`config.mk`:
```
export PLATFORM = ihp-sg13g2
export DESIGN_NAME = button_sr_reader
export DESIGN_NICKNAME = d
export VERILOG_FILES = /design/src/rtl/button_sr_reader.sv
export SDC_FILE = /design/constraint.sdc
export NUM_CORES = 1
export LEC_CHECK = 0
export CAP_MARGIN = 20
export CORE_MARGIN = 22
export CORE_UTILIZATION = 35
export CTS_CLUSTER_DIAMETER = 150
export DETAILED_ROUTE_END_ITERATION = 7
export DONT_BUFFER_PORTS = 1
export PLACE_DENSITY = 0.56
export SETUP_SLACK_MARGIN = 0.2
export SLEW_MARGIN = 15
export SYNTH_ARGS = -nofsm -noshare
export SYNTH_HDL_FRONTEND = slang
export SYNTH_SLANG_ARGS = --single-unit
export TNS_END_PERCENT = 100
```
`constraint.sdc`:
```
create_clock -name clk -period 1.28 [get_ports clk]
set_input_delay 0.128 -clock clk [delete_from_list [all_inputs] [get_ports clk]]
set_output_delay 0.128 -clock clk [all_outputs]
set_load 0.01 [all_outputs]
```
`src/rtl/button_sr_reader.sv`:
```
// Scans a 74HC165-style button chain, detects new presses and hands one key index per
// press to the consumer over valid/ready. Define BUTTON_SR_READER_DEBOUNCE_EN for debounce.
module button_sr_reader #(
  parameter int  NUM_BUTTONS    = 16,
  parameter int  SCAN_INTERVAL  = 1000,
  parameter int  DEBOUNCE_SCANS = 4,
  localparam int KEY_WIDTH      = $clog2(NUM_BUTTONS)
) (
  input  logic                 clk,
  input  logic                 rst_n,
  input  logic                 i_sr_data,
  output logic                 o_sr_clk,
  output logic                 o_sr_load_n,
  output logic [KEY_WIDTH-1:0] o_key,
  output logic                 o_valid,
  input  logic                 i_ready,
  output logic                 o_dropped
);

  localparam int IdleW  = (SCAN_INTERVAL > 1) ? $clog2(SCAN_INTERVAL) : 1;
  localparam int PhaseW = $clog2(2 * NUM_BUTTONS);
  localparam logic [IdleW-1:0]  IdleLast  = IdleW'(SCAN_INTERVAL - 1);
  localparam logic [PhaseW-1:0] PhaseLast = PhaseW'(2 * NUM_BUTTONS - 1);

  typedef enum logic [1:0] {
    IDLE,
    LOAD,
    SHIFT,
    EVAL
  } state_t;

  state_t                 state_q;
  logic [IdleW-1:0]       idleCnt_q;
  logic [PhaseW-1:0]      phase_q;
  logic [NUM_BUTTONS-1:0] raw_q;
  logic [NUM_BUTTONS-1:0] stable_q;
  logic [NUM_BUTTONS-1:0] stable_d;
  logic [NUM_BUTTONS-1:0] newPress;
  logic [KEY_WIDTH-1:0]   newIdx;
  logic [KEY_WIDTH-1:0]   key_q;
  logic                   valid_q;
  logic                   dropped_q;
  logic                   srClk_q;
  logic                   loadN_q;

  function automatic logic [KEY_WIDTH-1:0] lowestIndex(input logic [NUM_BUTTONS-1:0] vec);
    lowestIndex = '0;
    for (int i = NUM_BUTTONS - 1; i >= 0; i--) begin
      if (vec[i]) lowestIndex = KEY_WIDTH'(i);
    end
  endfunction

`ifdef BUTTON_SR_READER_DEBOUNCE_EN
  localparam int DbW = $clog2(DEBOUNCE_SCANS);
  localparam logic [DbW-1:0] DbLast = DbW'(DEBOUNCE_SCANS - 1);

  logic [NUM_BUTTONS-1:0] prevRaw_q;
  logic [DbW-1:0]         dbCnt_q;
  logic [DbW-1:0]         dbCnt_d;

  // A change is only accepted once the whole vector has repeated for enough scans.
  always_comb begin
    dbCnt_d  = '0;
    stable_d = stable_q;
    if (raw_q == prevRaw_q) begin
      dbCnt_d = (dbCnt_q == DbLast) ? dbCnt_q : dbCnt_q + 1'b1;
    end
    if (dbCnt_d == DbLast) begin
      stable_d = raw_q;
    end
  end

  always_ff @(posedge clk or negedge rst_n) begin
    if (!rst_n) begin
      prevRaw_q <= '0;
      dbCnt_q   <= '0;
    end else if (state_q == EVAL) begin
      prevRaw_q <= raw_q;
      dbCnt_q   <= dbCnt_d;
    end
  end
`else
  always_comb begin
    stable_d = raw_q;
  end
`endif

  always_comb begin
    newPress = stable_d & ~stable_q;
    newIdx   = lowestIndex(newPress);
  end

  // Scan sequencer plus output holding register; every output is a flop.
  always_ff @(posedge clk or negedge rst_n) begin
    if (!rst_n) begin
      state_q   <= IDLE;
      idleCnt_q <= '0;
      phase_q   <= '0;
      raw_q     <= '0;
      stable_q  <= '0;
      key_q     <= '0;
      valid_q   <= 1'b0;
      dropped_q <= 1'b0;
      srClk_q   <= 1'b0;
      loadN_q   <= 1'b1;
    end else begin
      dropped_q <= 1'b0;
      if (valid_q && i_ready) valid_q <= 1'b0;
      case (state_q)
        IDLE: begin
          if (idleCnt_q == IdleLast) begin
            idleCnt_q <= '0;
            loadN_q   <= 1'b0;
            state_q   <= LOAD;
          end else begin
            idleCnt_q <= idleCnt_q + 1'b1;
          end
        end
        LOAD: begin
          loadN_q <= 1'b1;
          phase_q <= '0;
          state_q <= SHIFT;
        end
        SHIFT: begin
          // Even phases hold the shift clock low and sample Q7 at their closing edge.
          if (!phase_q[0]) begin
            raw_q   <= {raw_q[NUM_BUTTONS-2:0], i_sr_data};
            srClk_q <= 1'b1;
          end else begin
            srClk_q <= 1'b0;
          end
          if (phase_q == PhaseLast) begin
            phase_q <= '0;
            state_q <= EVAL;
          end else begin
            phase_q <= phase_q + 1'b1;
          end
        end
        EVAL: begin
          stable_q <= stable_d;
          if (newPress != '0) begin
            if (!valid_q || i_ready) begin
              key_q   <= newIdx;
              valid_q <= 1'b1;
            end else begin
              dropped_q <= 1'b1;
            end
          end
          state_q <= IDLE;
        end
        default: state_q <= IDLE;
      endcase
    end
  end

  assign o_sr_clk    = srClk_q;
  assign o_sr_load_n = loadN_q;
  assign o_key       = key_q;
  assign o_valid     = valid_q;
  assign o_dropped   = dropped_q;

endmodule

```
==> results of run 1 <==
==> metal layers <==
metal	share of wire (%)	wire length, um	vias up	GRT usage [%]
Metal5	0	0	-	0
Metal4	0.70	47	0	0
Metal3	46	3090	16	6.35
Metal2	53	3540	830	8.66
Metal1	-	-	996	-
==> path summary, 6_finish.rpt <==
check,cells after the start,to,slack [ns],from
max,6,o_key[0]$_DFFE_PN0P_,0.22,raw_q[6]$_DFFE_PN0P_
min,0,idleCnt_q[5]$_DFFE_PN0P_,-0.09,rst_n
max reg2reg,6,o_key[0]$_DFFE_PN0P_,0.22,raw_q[6]$_DFFE_PN0P_
min reg2reg,1,idleCnt_q[2]$_DFFE_PN0P_,0.28,idleCnt_q[2]$_DFFE_PN0P_
max in group asynchronous,0,o_key[0]$_DFFE_PN0P_,1.34,rst_n
min in group clk,1,idleCnt_q[2]$_DFFE_PN0P_,0.28,idleCnt_q[2]$_DFFE_PN0P_
==> state kept, by name (all words and copies together) (netlist names) <==
signal	cells
idleCnt_q	10
o_dropped	1
o_key	4
o_sr_clk	1
o_sr_load_n	1
o_valid	1
phase_q	5
raw_q	16
stable_q	16
state_q	2
==> cell usage in the layout (no fill, tap or decap), drive strengths merged <==
master	instances
xor2	2
nor3	6
and2	3
nand2b	19
nor4	6
inv	15
and4	1
dlygate4sd3	2
a21oi	13
dfrbpq	57
nand2	16
a21o	3
nand3	8
nor2	10
nor2b	17
a221oi	4
a22oi	2
or4	1
nand4	5
buf	46
mux2	34
o21ai	18
xnor2	3
==> area by class of cell <==
cell class / count / area, um2 / area share, %
clock buffer: 17 / 392 / 7.07
inverter: 8 / 43.5 / 0.786
timing repair buffer: 31 / 259 / 4.68
sequential: 57 / 2810 / 50.7
clock inverter: 7 / 38.1 / 0.687
multi-input combinational: 171 / 2000 / 36.1
==> metrics by stage <==
stage | util (%) | cells | power, mW | setup slack [ns] | hold slack [ns]
2_1_floorplan | - | 241 | 2.42 | 0.264 | 0.225
3_3_place_gp | 35.6 | 247 | 2.42 | 0.143 | 0.249
3_5_place_dp | 35.6 | 247 | 2.42 | 0.134 | 0.258
4_1_cts | 39.1 | 276 | 3.89 | 0.207 | -0.0772
5_1_grt | 40.2 | 291 | 3.96 | 0.173 | -0.101
6_report | 40.2 | 291 | 3.86 | 0.225 | -0.0943
==> where the power goes <==
group	total [mW]	switching (mW)	internal, mW
registers	2.40	0.0000000000000000868	2.40
clock network	1.46	0.508	0.954
logic	0.00426	0.000456	0.00377
total	3.86	0.508	3.35
==> cell families after synthesis <==
| kind of cell | Yosys count |
|---|---|
| AND/OR/NAND/NOR | 92 |
| AO/OA/AOI/OAI | 40 |
| buffers and inverters | 13 |
| multiplexers | 34 |
| flip-flops | 57 |
| XOR/XNOR | 5 |
==> repair_timing <==
item                                    4_1_cts  5_1_grt
cloned                                        0        0
resized for setup                             1       16
pin swaps                                     2        8
endpoints found under the hold margin        60       57
setup buffers                                 3       15
endpoints found under the setup margin        4       30
==> qor.csv, run 1 <==
stage,metric,value,unit
cts,root_buffer,buf_4,
drt,drc,0,
cts,cts_tree,done,
layout,final_nets,290,
global_routing,grt_pass1_wl,10800,um
worst_setup_path,crit_chain,"nor2b_2, nor4_2, nand4_1, buf_1, nand2_2, mux2_1",
layout,fillers,804,
global_routing,antenna_found_initial,0,
drt,wire_per_inst,22.9,um
pwr,vdd_drop_max,0.00585,V
floorplanning,die_w,162,um
synth,synthDistinctLibCells,29,
synth,syn-num-nets,245,
sta,rsz0062_at_grt,yes,
floorplanning,die-height,162,um
floorplanning,start_util,35.4,%
synth,synth_mux_area_share,12.8,%
drt,ant_nets,0,
worst_setup_path,crit_path_end_kind,register,
global_routing,grt_max_degree,58,
sta,min_period_over_period,82.4,%
pwr,power_leakage,554,nW
worst_setup_path,critPathRequiredTime,1.49,ns
sta,worst_slew_pin_slew,0.208,ns
global_routing,grt_use_total,3.69,%
floorplanning,design.core.area,0.0138,mm2
synth,synth_top_area_cell,dfrbpq_1,
synth,synth_comb_area_leader,simple AND/OR/NAND/NOR gates,
cts,cts_made_buffers,17,
synth,yosysMostFrequentCell,dfrbpq_1,
outcome,status,finished with violations,
sta,drv_fanout,1,
layout,drive_gt1_share,17.5,%
cts,clockBufferDepth,2,
drt,vias,1842,
cts,htreeDepth,4,
job,max_cap_viol_count,0,
pwr,p_per_area,697,mW/mm2
global_routing,grt_pass1_vias,1821,
sta,setup_tns,0,ns
drt,viasPerCell,6.33,
worst_setup_path,worstSetupPathType,register to register,
drt,first_iter_violations,77,
placement,place.gp.congestion,0.476,
sta,hold_slack,-0.0943,ns
worst_setup_path,cp_max_fo,4,
synth,synth_compound_area_share,8.18,%
layout,antenna_cells,0,
sta,report.final.slew_viol_count,0,
layout,final_area,0.00554,mm2
floorplanning,num_rows,31,
synth,synthSimpleGateAreaFrac,18.3,%
synth,ys_ff_latch,57,
worst_setup_path,crit_family,simple AND/OR/NAND/NOR gates,
worst_setup_path,cp-start-kind,register,
worst_setup_path,worst_path_max_delay_cell,dfrbpq_1,
synth,synthesis.area,0.00488,mm2
drt,firstDrtPassIters,4,
synth,syn_avg_cell_area,20.2,um2
worst_setup_path,path_buf_inv,1,
sta,max_freq,948,MHz
drt,wl,6670,um
sta,skew,0.00309,ns
synth,synth_seq_area_share,57.3,%
floorplanning,nWellTaps,0,
worst_setup_path,arrival,1.26,ns
sta,slew_headroom,91.7,%
placement,hpwl,4340,um
placement,io_buffer_count,0,
sta,setup_violations,0,
synth,yosys-top-cells-count,"dfrbpq_1, mux2_1, nand2b_1, o21ai_1, nand2_1",
floorplanning,dieArea,0.0263,mm2
synth,synth_top_area_share,57.3,%
global_routing,globalRouteOverflowTotal,0,
cts,clock_latency,0.33,ns
synth,synthXorXnorAreaFrac,1.49,%
synth,yosysWarnings,1,
sta,hold_violations,57,
placement,place_area,0.00490,mm2
outcome,violations,"hold timing, fanout limit",
cts,clk_pin_slew,0.03,ns
floorplanning,pin_count,12,
worst_hold_path,hp-class,input pin to asynchronous set/reset pin,
sta,post-route-min-period,1.06,ns
layout,area_growth,13.7,%
cts,ctsHoldBuffers,2,
synth,synthCells,241,
synth,synth_flop_cell,dfrbpq_1,
synth,synth_area_leaders,"dfrbpq_1, mux2_1, nand2b_1, o21ai_1, a21oi_1",
worst_setup_path,max_stage_delay,0.19,ns
cts,clock-sinks,57,
Power figures use the tool's default switching activity.
==> run 2, diff against run 1 <==
--- a/config.mk
+++ b/config.mk
@@ -5,6 +5,7 @@
 export SDC_FILE = /design/constraint.sdc
 export NUM_CORES = 1
 export LEC_CHECK = 0
+export ABC_AREA = 1
 export CAP_MARGIN = 20
 export CORE_MARGIN = 22
 export CORE_UTILIZATION = 35
==> constraint.sdc (replaced) <==
create_clock -name clk -period 1 [get_ports clk]
set_input_delay 0.1 -clock clk [delete_from_list [all_inputs] [get_ports clk]]
set_output_delay 0.1 -clock clk [all_outputs]
set_load 0.01 [all_outputs]
==> qor.csv, run 2 <==
stage,metric,value,unit
job,max_cap_viol_count,0,
floorplanning,nWellTaps,0,
synth,synth_seq_area_share,58.6,%
synth,synth_top_area_share,58.6,%
drt,viasPerCell,5.41,
pwr,netSwitchingFraction,13.9,%
pwr,total_power,5.08,mW
floorplanning,design.core.area,0.0132,mm2
global_routing,antenna_found_initial,0,
pwr,p_switching,0.708,mW
worst_setup_path,crit_path_end_kind,register,
floorplanning,start_util,36.2,%
layout,multi_input_comb_area,0.00180,mm2
layout,area_growth,28.0,%
placement,hpwl,4650,um
worst_setup_path,arrival,1.26,ns
synth,synthDistinctLibCells,24,
floorplanning,num_rows,30,
global_routing,grt_pass1_vias,2113,
layout,reg.largest.list,"raw_q x16, stable_q x16, idleCnt_q x10",
pwr,p_int,4.38,mW
global_routing,grt_use_total,4.10,%
worst_setup_path,cp-start-kind,register,
worst_hold_path,hp-class,input pin to asynchronous set/reset pin,
sta,worst_slew_pin_slew,0.193,ns
pwr,power_leakage,480,nW
synth,yosysWarnings,1,
sta,hold_violations,57,
sta,rsz0062_at_grt,yes,
sta,report.final.slew_viol_count,0,
worst_setup_path,critPathRequiredTime,1.21,ns
placement,pre_cts_ws,-0.0581,ns
synth,ys_ff_latch,57,
placement,io_buffer_count,0,
floorplanning,dieArea,0.0258,mm2
sta,drv_fanout,1,
drt,wire_per_inst,18.7,um
global_routing,globalRouteOverflowTotal,0,
layout,antenna_cells,0,
sta,hold_slack,-0.133,ns
outcome,violations,"hold timing, fanout limit, setup timing",
sta,setup_violations,4,
layout,final_area,0.00610,mm2
synth,yosys-top-cells-count,"nand2_1, dfrbpq_1, inv_1, o21ai_1, a21oi_1",
floorplanning,pin_count,12,
floorplanning,die_w,161,um
placement,place.gp.congestion,0.483,
synth,synth_flop_cell,dfrbpq_1,
layout,fillers,772,
synth,synth_top_area_cell,dfrbpq_1,
sta,fin_ws,-0.0498,ns
cts,clock_latency,0.33,ns
layout,final_cell_mix,"nand2_1, dfrbpq_1, buf_1",
cts,clock-sinks,57,
sta,max_freq,953,MHz
synth,synth_mux_area_share,0,%
worst_setup_path,cp_max_fo,3,
pwr,vdd_drop_max,0.0110,V
global_routing,grt_max_degree,58,
sta,post-route-min-period,1.05,ns
drt,ant_nets,0,
synth,synthesis.area,0.00476,mm2
cts,root_buffer,buf_4,
placement,place_area,0.00500,mm2
sta,min_period_over_period,105,%
drt,wl,7230,um
cts,clockBufferDepth,2,
drt,firstDrtPassIters,4,
layout,regArea,0.00281,mm2
drt,drc,0,
synth,yosysMostFrequentCell,nand2_1,
layout,final_common_cell,nand2_1,
cts,htreeDepth,4,
pwr,p_per_area,833,mW/mm2
synth,syn-num-nets,305,
cts,cts_tree,done,
drt,vias,2087,
cts,cts_made_buffers,17,
pwr,seq_power_share,60.3,%
sta,skew,0.00460,ns
worst_setup_path,worstSetupPathType,register to register,
synth,synthXorXnorAreaFrac,0.914,%
layout,drive_gt1_share,27.7,%
cts,ctsHoldBuffers,2,
synth,synthSimpleGateAreaFrac,22.2,%
synth,syn_avg_cell_area,15.8,um2
layout,final_nets,378,
sta,setup_tns,-0.135,ns
floorplanning,die-height,161,um
sta,slew_headroom,92.3,%
pwr,p_clk_share,39.4,%
synth,synth_compound_area_share,11.6,%
synth,synthCells,301,
synth,synth_comb_area_leader,simple AND/OR/NAND/NOR gates,
cts,clk_pin_slew,0.03,ns
synth,synth_area_leaders,"dfrbpq_1, nand2_1, o21ai_1, inv_1, a21oi_1",
global_routing,grt_pass1_wl,11800,um
outcome,status,finished with violations,
pwr,combPwrFrac,0.3,%
drt,first_iter_violations,55,
[run 2: cell count changes in the layout (fill, tap and decap cells not counted), sizes merged, moves of 5 or more]
cell | before | now
buf | 46 | 82
inv | 15 | 54
mux2 | 34 | 0
nand2 | 16 | 77
nand2b | 19 | 13
nor2 | 10 | 17
nor2b | 17 | 3
nor4 | 6 | 1
o21ai | 18 | 40
[run 2: what timing repair did]
item,4_1_cts,5_1_grt
endpoints found under the hold margin,60,57
resized for setup,44,34
setup buffers,19,5
pin swaps,10,16
setup endpoints to repair,50,50
[run 2: layout make-up]
type	count	share of cell area, %
Multi-Input combinational cell	191	29.5
Sequential cell	57	46.1
Timing Repair Buffer	60	11.8
Inverter	47	4.67
Clock inverter	7	0.625
Clock buffer	24	7.26
[run 2: path summary, 6_finish.rpt]
check,to,start,slack (ns),cells after the start
min in group clk,raw_q[0]$_DFFE_PN0P_,i_sr_data,0.26,3
min,phase_q[4]$_DFFE_PN0P_,rst_n,-0.13,0
max reg2reg,idleCnt_q[8]$_DFFE_PN0P_,idleCnt_q[0]$_DFFE_PN0P_,-0.05,11
max in group asynchronous,o_valid$_DFF_PN0_,rst_n,1.09,0
min reg2reg,idleCnt_q[7]$_DFFE_PN0P_,idleCnt_q[7]$_DFFE_PN0P_,0.29,2
max,idleCnt_q[8]$_DFFE_PN0P_,idleCnt_q[0]$_DFFE_PN0P_,-0.05,11
[run 2: through the flow]
step	std cells	util (%)
finish	386	46.3
global route	386	46.3
CTS	381	44.9
detailed placement	329	38.0
global placement	329	38.0
floorplan	301	-
[run 2: power groups by stage]
stage                     Sequential, mW  Combinational, mW  Clock, mW
after global routing                3.06             0.0139       2.15
after CTS                           3.06             0.0128       2.05
after detailed placement            3.09            0.00734          0
final                               3.07             0.0128       2.00
after global placement              3.09            0.00709          0
after floorplan                     3.10            0.00532          0
[run 2: metal layers]
layer	track usage (%)	part of all wire (%)	wire, um
Metal5	0	0	0
Metal4	0	0.72	52
Metal3	6.74	43	3130
Metal2	10.0	56	4050
[run 2: cells by family (layout without fill, tap and decap cells)]
kind of cell           count (synthesis)  count (layout)
AO/OA/AOI/OAI                         59              59
flip-flops                            57              57
XOR/XNOR                               3               3
AND/OR/NAND/NOR                      129             129
buffers and inverters                 53             138
[run 2: critical path, stage by stage, from the launching register on]
cell,delay [ns]
dfrbpq_2,0.19
nand2_2,0.05
inv_2,0.03
nand2_2,0.05
nor2_2,0.06
inv_2,0.04
nor2_2,0.07
nand2_2,0.07
nor3_2,0.12
inv_1,0.07
a21oi_2,0.10
a21oi_1,0.08
==> run 3, diff against run 2 <==
--- a/config.mk
+++ b/config.mk
@@ -5,14 +5,13 @@
 export SDC_FILE = /design/constraint.sdc
 export NUM_CORES = 1
 export LEC_CHECK = 0
-export ABC_AREA = 1
 export CAP_MARGIN = 20
 export CORE_MARGIN = 22
-export CORE_UTILIZATION = 35
+export CORE_UTILIZATION = 40
 export CTS_CLUSTER_DIAMETER = 150
 export DETAILED_ROUTE_END_ITERATION = 7
 export DONT_BUFFER_PORTS = 1
-export PLACE_DENSITY = 0.56
+export PLACE_DENSITY = 0.61
 export SETUP_SLACK_MARGIN = 0.2
 export SLEW_MARGIN = 15
 export SYNTH_ARGS = -nofsm -noshare
==> qor.csv, run 3 (synthesis gave the netlist of run 1 again) <==
stage,metric,value,unit
outcome,status,finished with violations,
outcome,violations,"hold timing, fanout limit",
worst_setup_path,crit_chain,"nand2b_1, and4_1, nand4_1, buf_1, nand2_2, mux2_1",
drt,first_iter_violations,92,
drt,viasPerCell,5.87,
global_routing,grt_pass1_wl,11800,um
global_routing,grt_pass1_vias,2060,
cts,htreeDepth,4,
cts,ctsHoldBuffers,2,
sta,rsz0062_at_grt,yes,
placement,place.gp.congestion,0.504,
worst_setup_path,max_stage_delay,0.18,ns
layout,fillers,653,
drt,ant_nets,0,
drt,wl,7380,um
drt,vias,2009,
global_routing,grt_use_total,4.43,%
sta,max_freq,1010,MHz
layout,final_cell_mix,"buf_1, dfrbpq_1, mux2_1",
floorplanning,die_w,154,um
cts,clock-sinks,57,
pwr,power_leakage,413,nW
layout,final_common_cell,buf_1,
layout,antenna_cells,0,
pwr,p_switching,0.693,mW
worst_setup_path,worstSetupPathType,register to register,
pwr,seq_power_share,60.7,%
sta,post-route-min-period,0.992,ns
global_routing,use_metal3,7.56,%
sta,skew,0.00768,ns
cts,clk_pin_slew,0.03,ns
floorplanning,dieArea,0.0238,mm2
global_routing,globalRouteOverflowTotal,0,
global_routing,use_metal2,10.3,%
cts,clockBufferDepth,2,
drt,firstDrtPassIters,4,
worst_setup_path,cp-start-kind,register,
pwr,combPwrFrac,0.1,%
placement,pre_cts_ws,-0.0381,ns
placement,dp_cells,286,
layout,final_area,0.00617,mm2
floorplanning,die-height,154,um
cts,cts_tree,done,
worst_setup_path,path_buf_inv,1,
cts,root_buffer,buf_4,
pwr,vdd_drop_max,0.00910,V
drt,wire_per_inst,21.6,um
global_routing,grt_use_metal4,0.156,%
pwr,p_clk_share,39.2,%
sta,report.final.slew_viol_count,0,
pwr,p_per_area,819,mW/mm2
sta,slew_headroom,91.1,%
placement,hpwl,4620,um
layout,reg.largest.list,"raw_q x16, stable_q x16, idleCnt_q x10",
placement,io_buffer_count,0,
sta,setup_tns,0,ns
cts,clock_latency,0.33,ns
drt,drc,0,
pwr,netSwitchingFraction,13.7,%
worst_setup_path,critPathRequiredTime,1.22,ns
floorplanning,design.core.area,0.0120,mm2
pwr,total_power,5.06,mW
layout,finish.utilization,51.2,%
global_routing,grt_max_degree,58,
layout,final_cells,342,
worst_hold_path,hp-class,input pin to asynchronous set/reset pin,
placement,place_area,0.00521,mm2
worst_setup_path,arrival,1.21,ns
global_routing,antenna_found_initial,0,
global_routing,grt.busiest_layer,Metal2,
layout,final_nets,335,
pwr,p_int,4.36,mW
floorplanning,pin_count,12,
sta,hold_slack,-0.131,ns
sta,drv_fanout,1,
worst_setup_path,crit_path_end_kind,register,
sta,worst_slew_pin_slew,0.224,ns
floorplanning,nWellTaps,0,
cts,cts_made_buffers,17,
floorplanning,num_rows,29,
layout,area_growth,26.6,%
sta,min_period_over_period,99.2,%
worst_setup_path,cp_max_fo,2,
sta,setup_violations,0,
layout,drive_gt1_share,26.0,%
worst_setup_path,crit_family,simple AND/OR/NAND/NOR gates,
worst_setup_path,worst_path_max_delay_cell,dfrbpq_1,
job,max_cap_viol_count,0,
sta,fin_ws,0.00763,ns
sta,hold_violations,57,
floorplanning,start_util,40.5,%
run 3: changes by cell type in the layout (fill, tap and decap cells not counted), sizes merged, moves of 4 or more:
cell	previous run	this run
nor2b	3	17
mux2	0	34
nand2	77	16
nor4	1	6
o21ai	40	18
inv	54	15
buf	82	97
a221oi	0	4
nor2	17	10
nand2b	13	19
run 3: final cells by class:
cell class,instances,area [um2],area share [%]
flip-flops and latches,57,2810,45.6
multi-input cells,171,2110,34.1
repair buffers,76,724,11.7
clock buffers,23,435,7.05
inverters,8,56.2,0.911
clock inverters,7,38.1,0.617
run 3: path summary, 6_finish.rpt:
check                                    startpoint                       end  slack (ns)  depth (start not counted)
max in group asynchronous                     rst_n  idleCnt_q[1]$_DFFE_PN0P_        1.09                          0
setup / recovery            stable_q[2]$_DFFE_PN0P_      o_key[2]$_DFFE_PN0P_       0.008                          6
setup reg to reg            stable_q[2]$_DFFE_PN0P_      o_key[2]$_DFFE_PN0P_       0.008                          6
hold / removal                                rst_n    phase_q[3]$_DFFE_PN0P_       -0.13                          0
hold reg to reg            idleCnt_q[4]$_DFFE_PN0P_  idleCnt_q[4]$_DFFE_PN0P_        0.31                          1
min in group clk                          i_sr_data      raw_q[0]$_DFFE_PN0P_        0.26                          2
run 3: timing repair:
action	4_1_cts	5_1_grt
pin swaps	15	14
endpoints found under the hold margin	60	57
setup endpoints to repair	50	41
gates resized for setup	32	24
setup buffers	19	5
run 3: power by group through the flow:
stage | Clock [mW] | Sequential (mW) | Combinational [mW]
4_1_cts | 2.02 | 3.06 | 0.00538
6_report | 1.98 | 3.07 | 0.00545
2_1_floorplan | 0 | 3.09 | 0.000672
3_3_place_gp | 0 | 3.09 | 0.000676
5_1_grt | 2.13 | 3.06 | 0.00557
3_5_place_dp | 0 | 3.09 | 0.000676
run 3: worst register-to-register path: stages (launching register included):
cell	delay (ns)
dfrbpq_1	0.18
nand2b_1	0.08
and4_1	0.18
nand4_1	0.14
buf_1	0.11
nand2_2	0.04
mux2_1	0.15
run 3: metal layers:
metal   up-vias  part of all wire [%]  wire length, um
Metal3       37                    44             3280
Metal5        -                     0                0
Metal1     1087                     -                -
Metal4        0                   2.9              211
Metal2      885                    53             3890
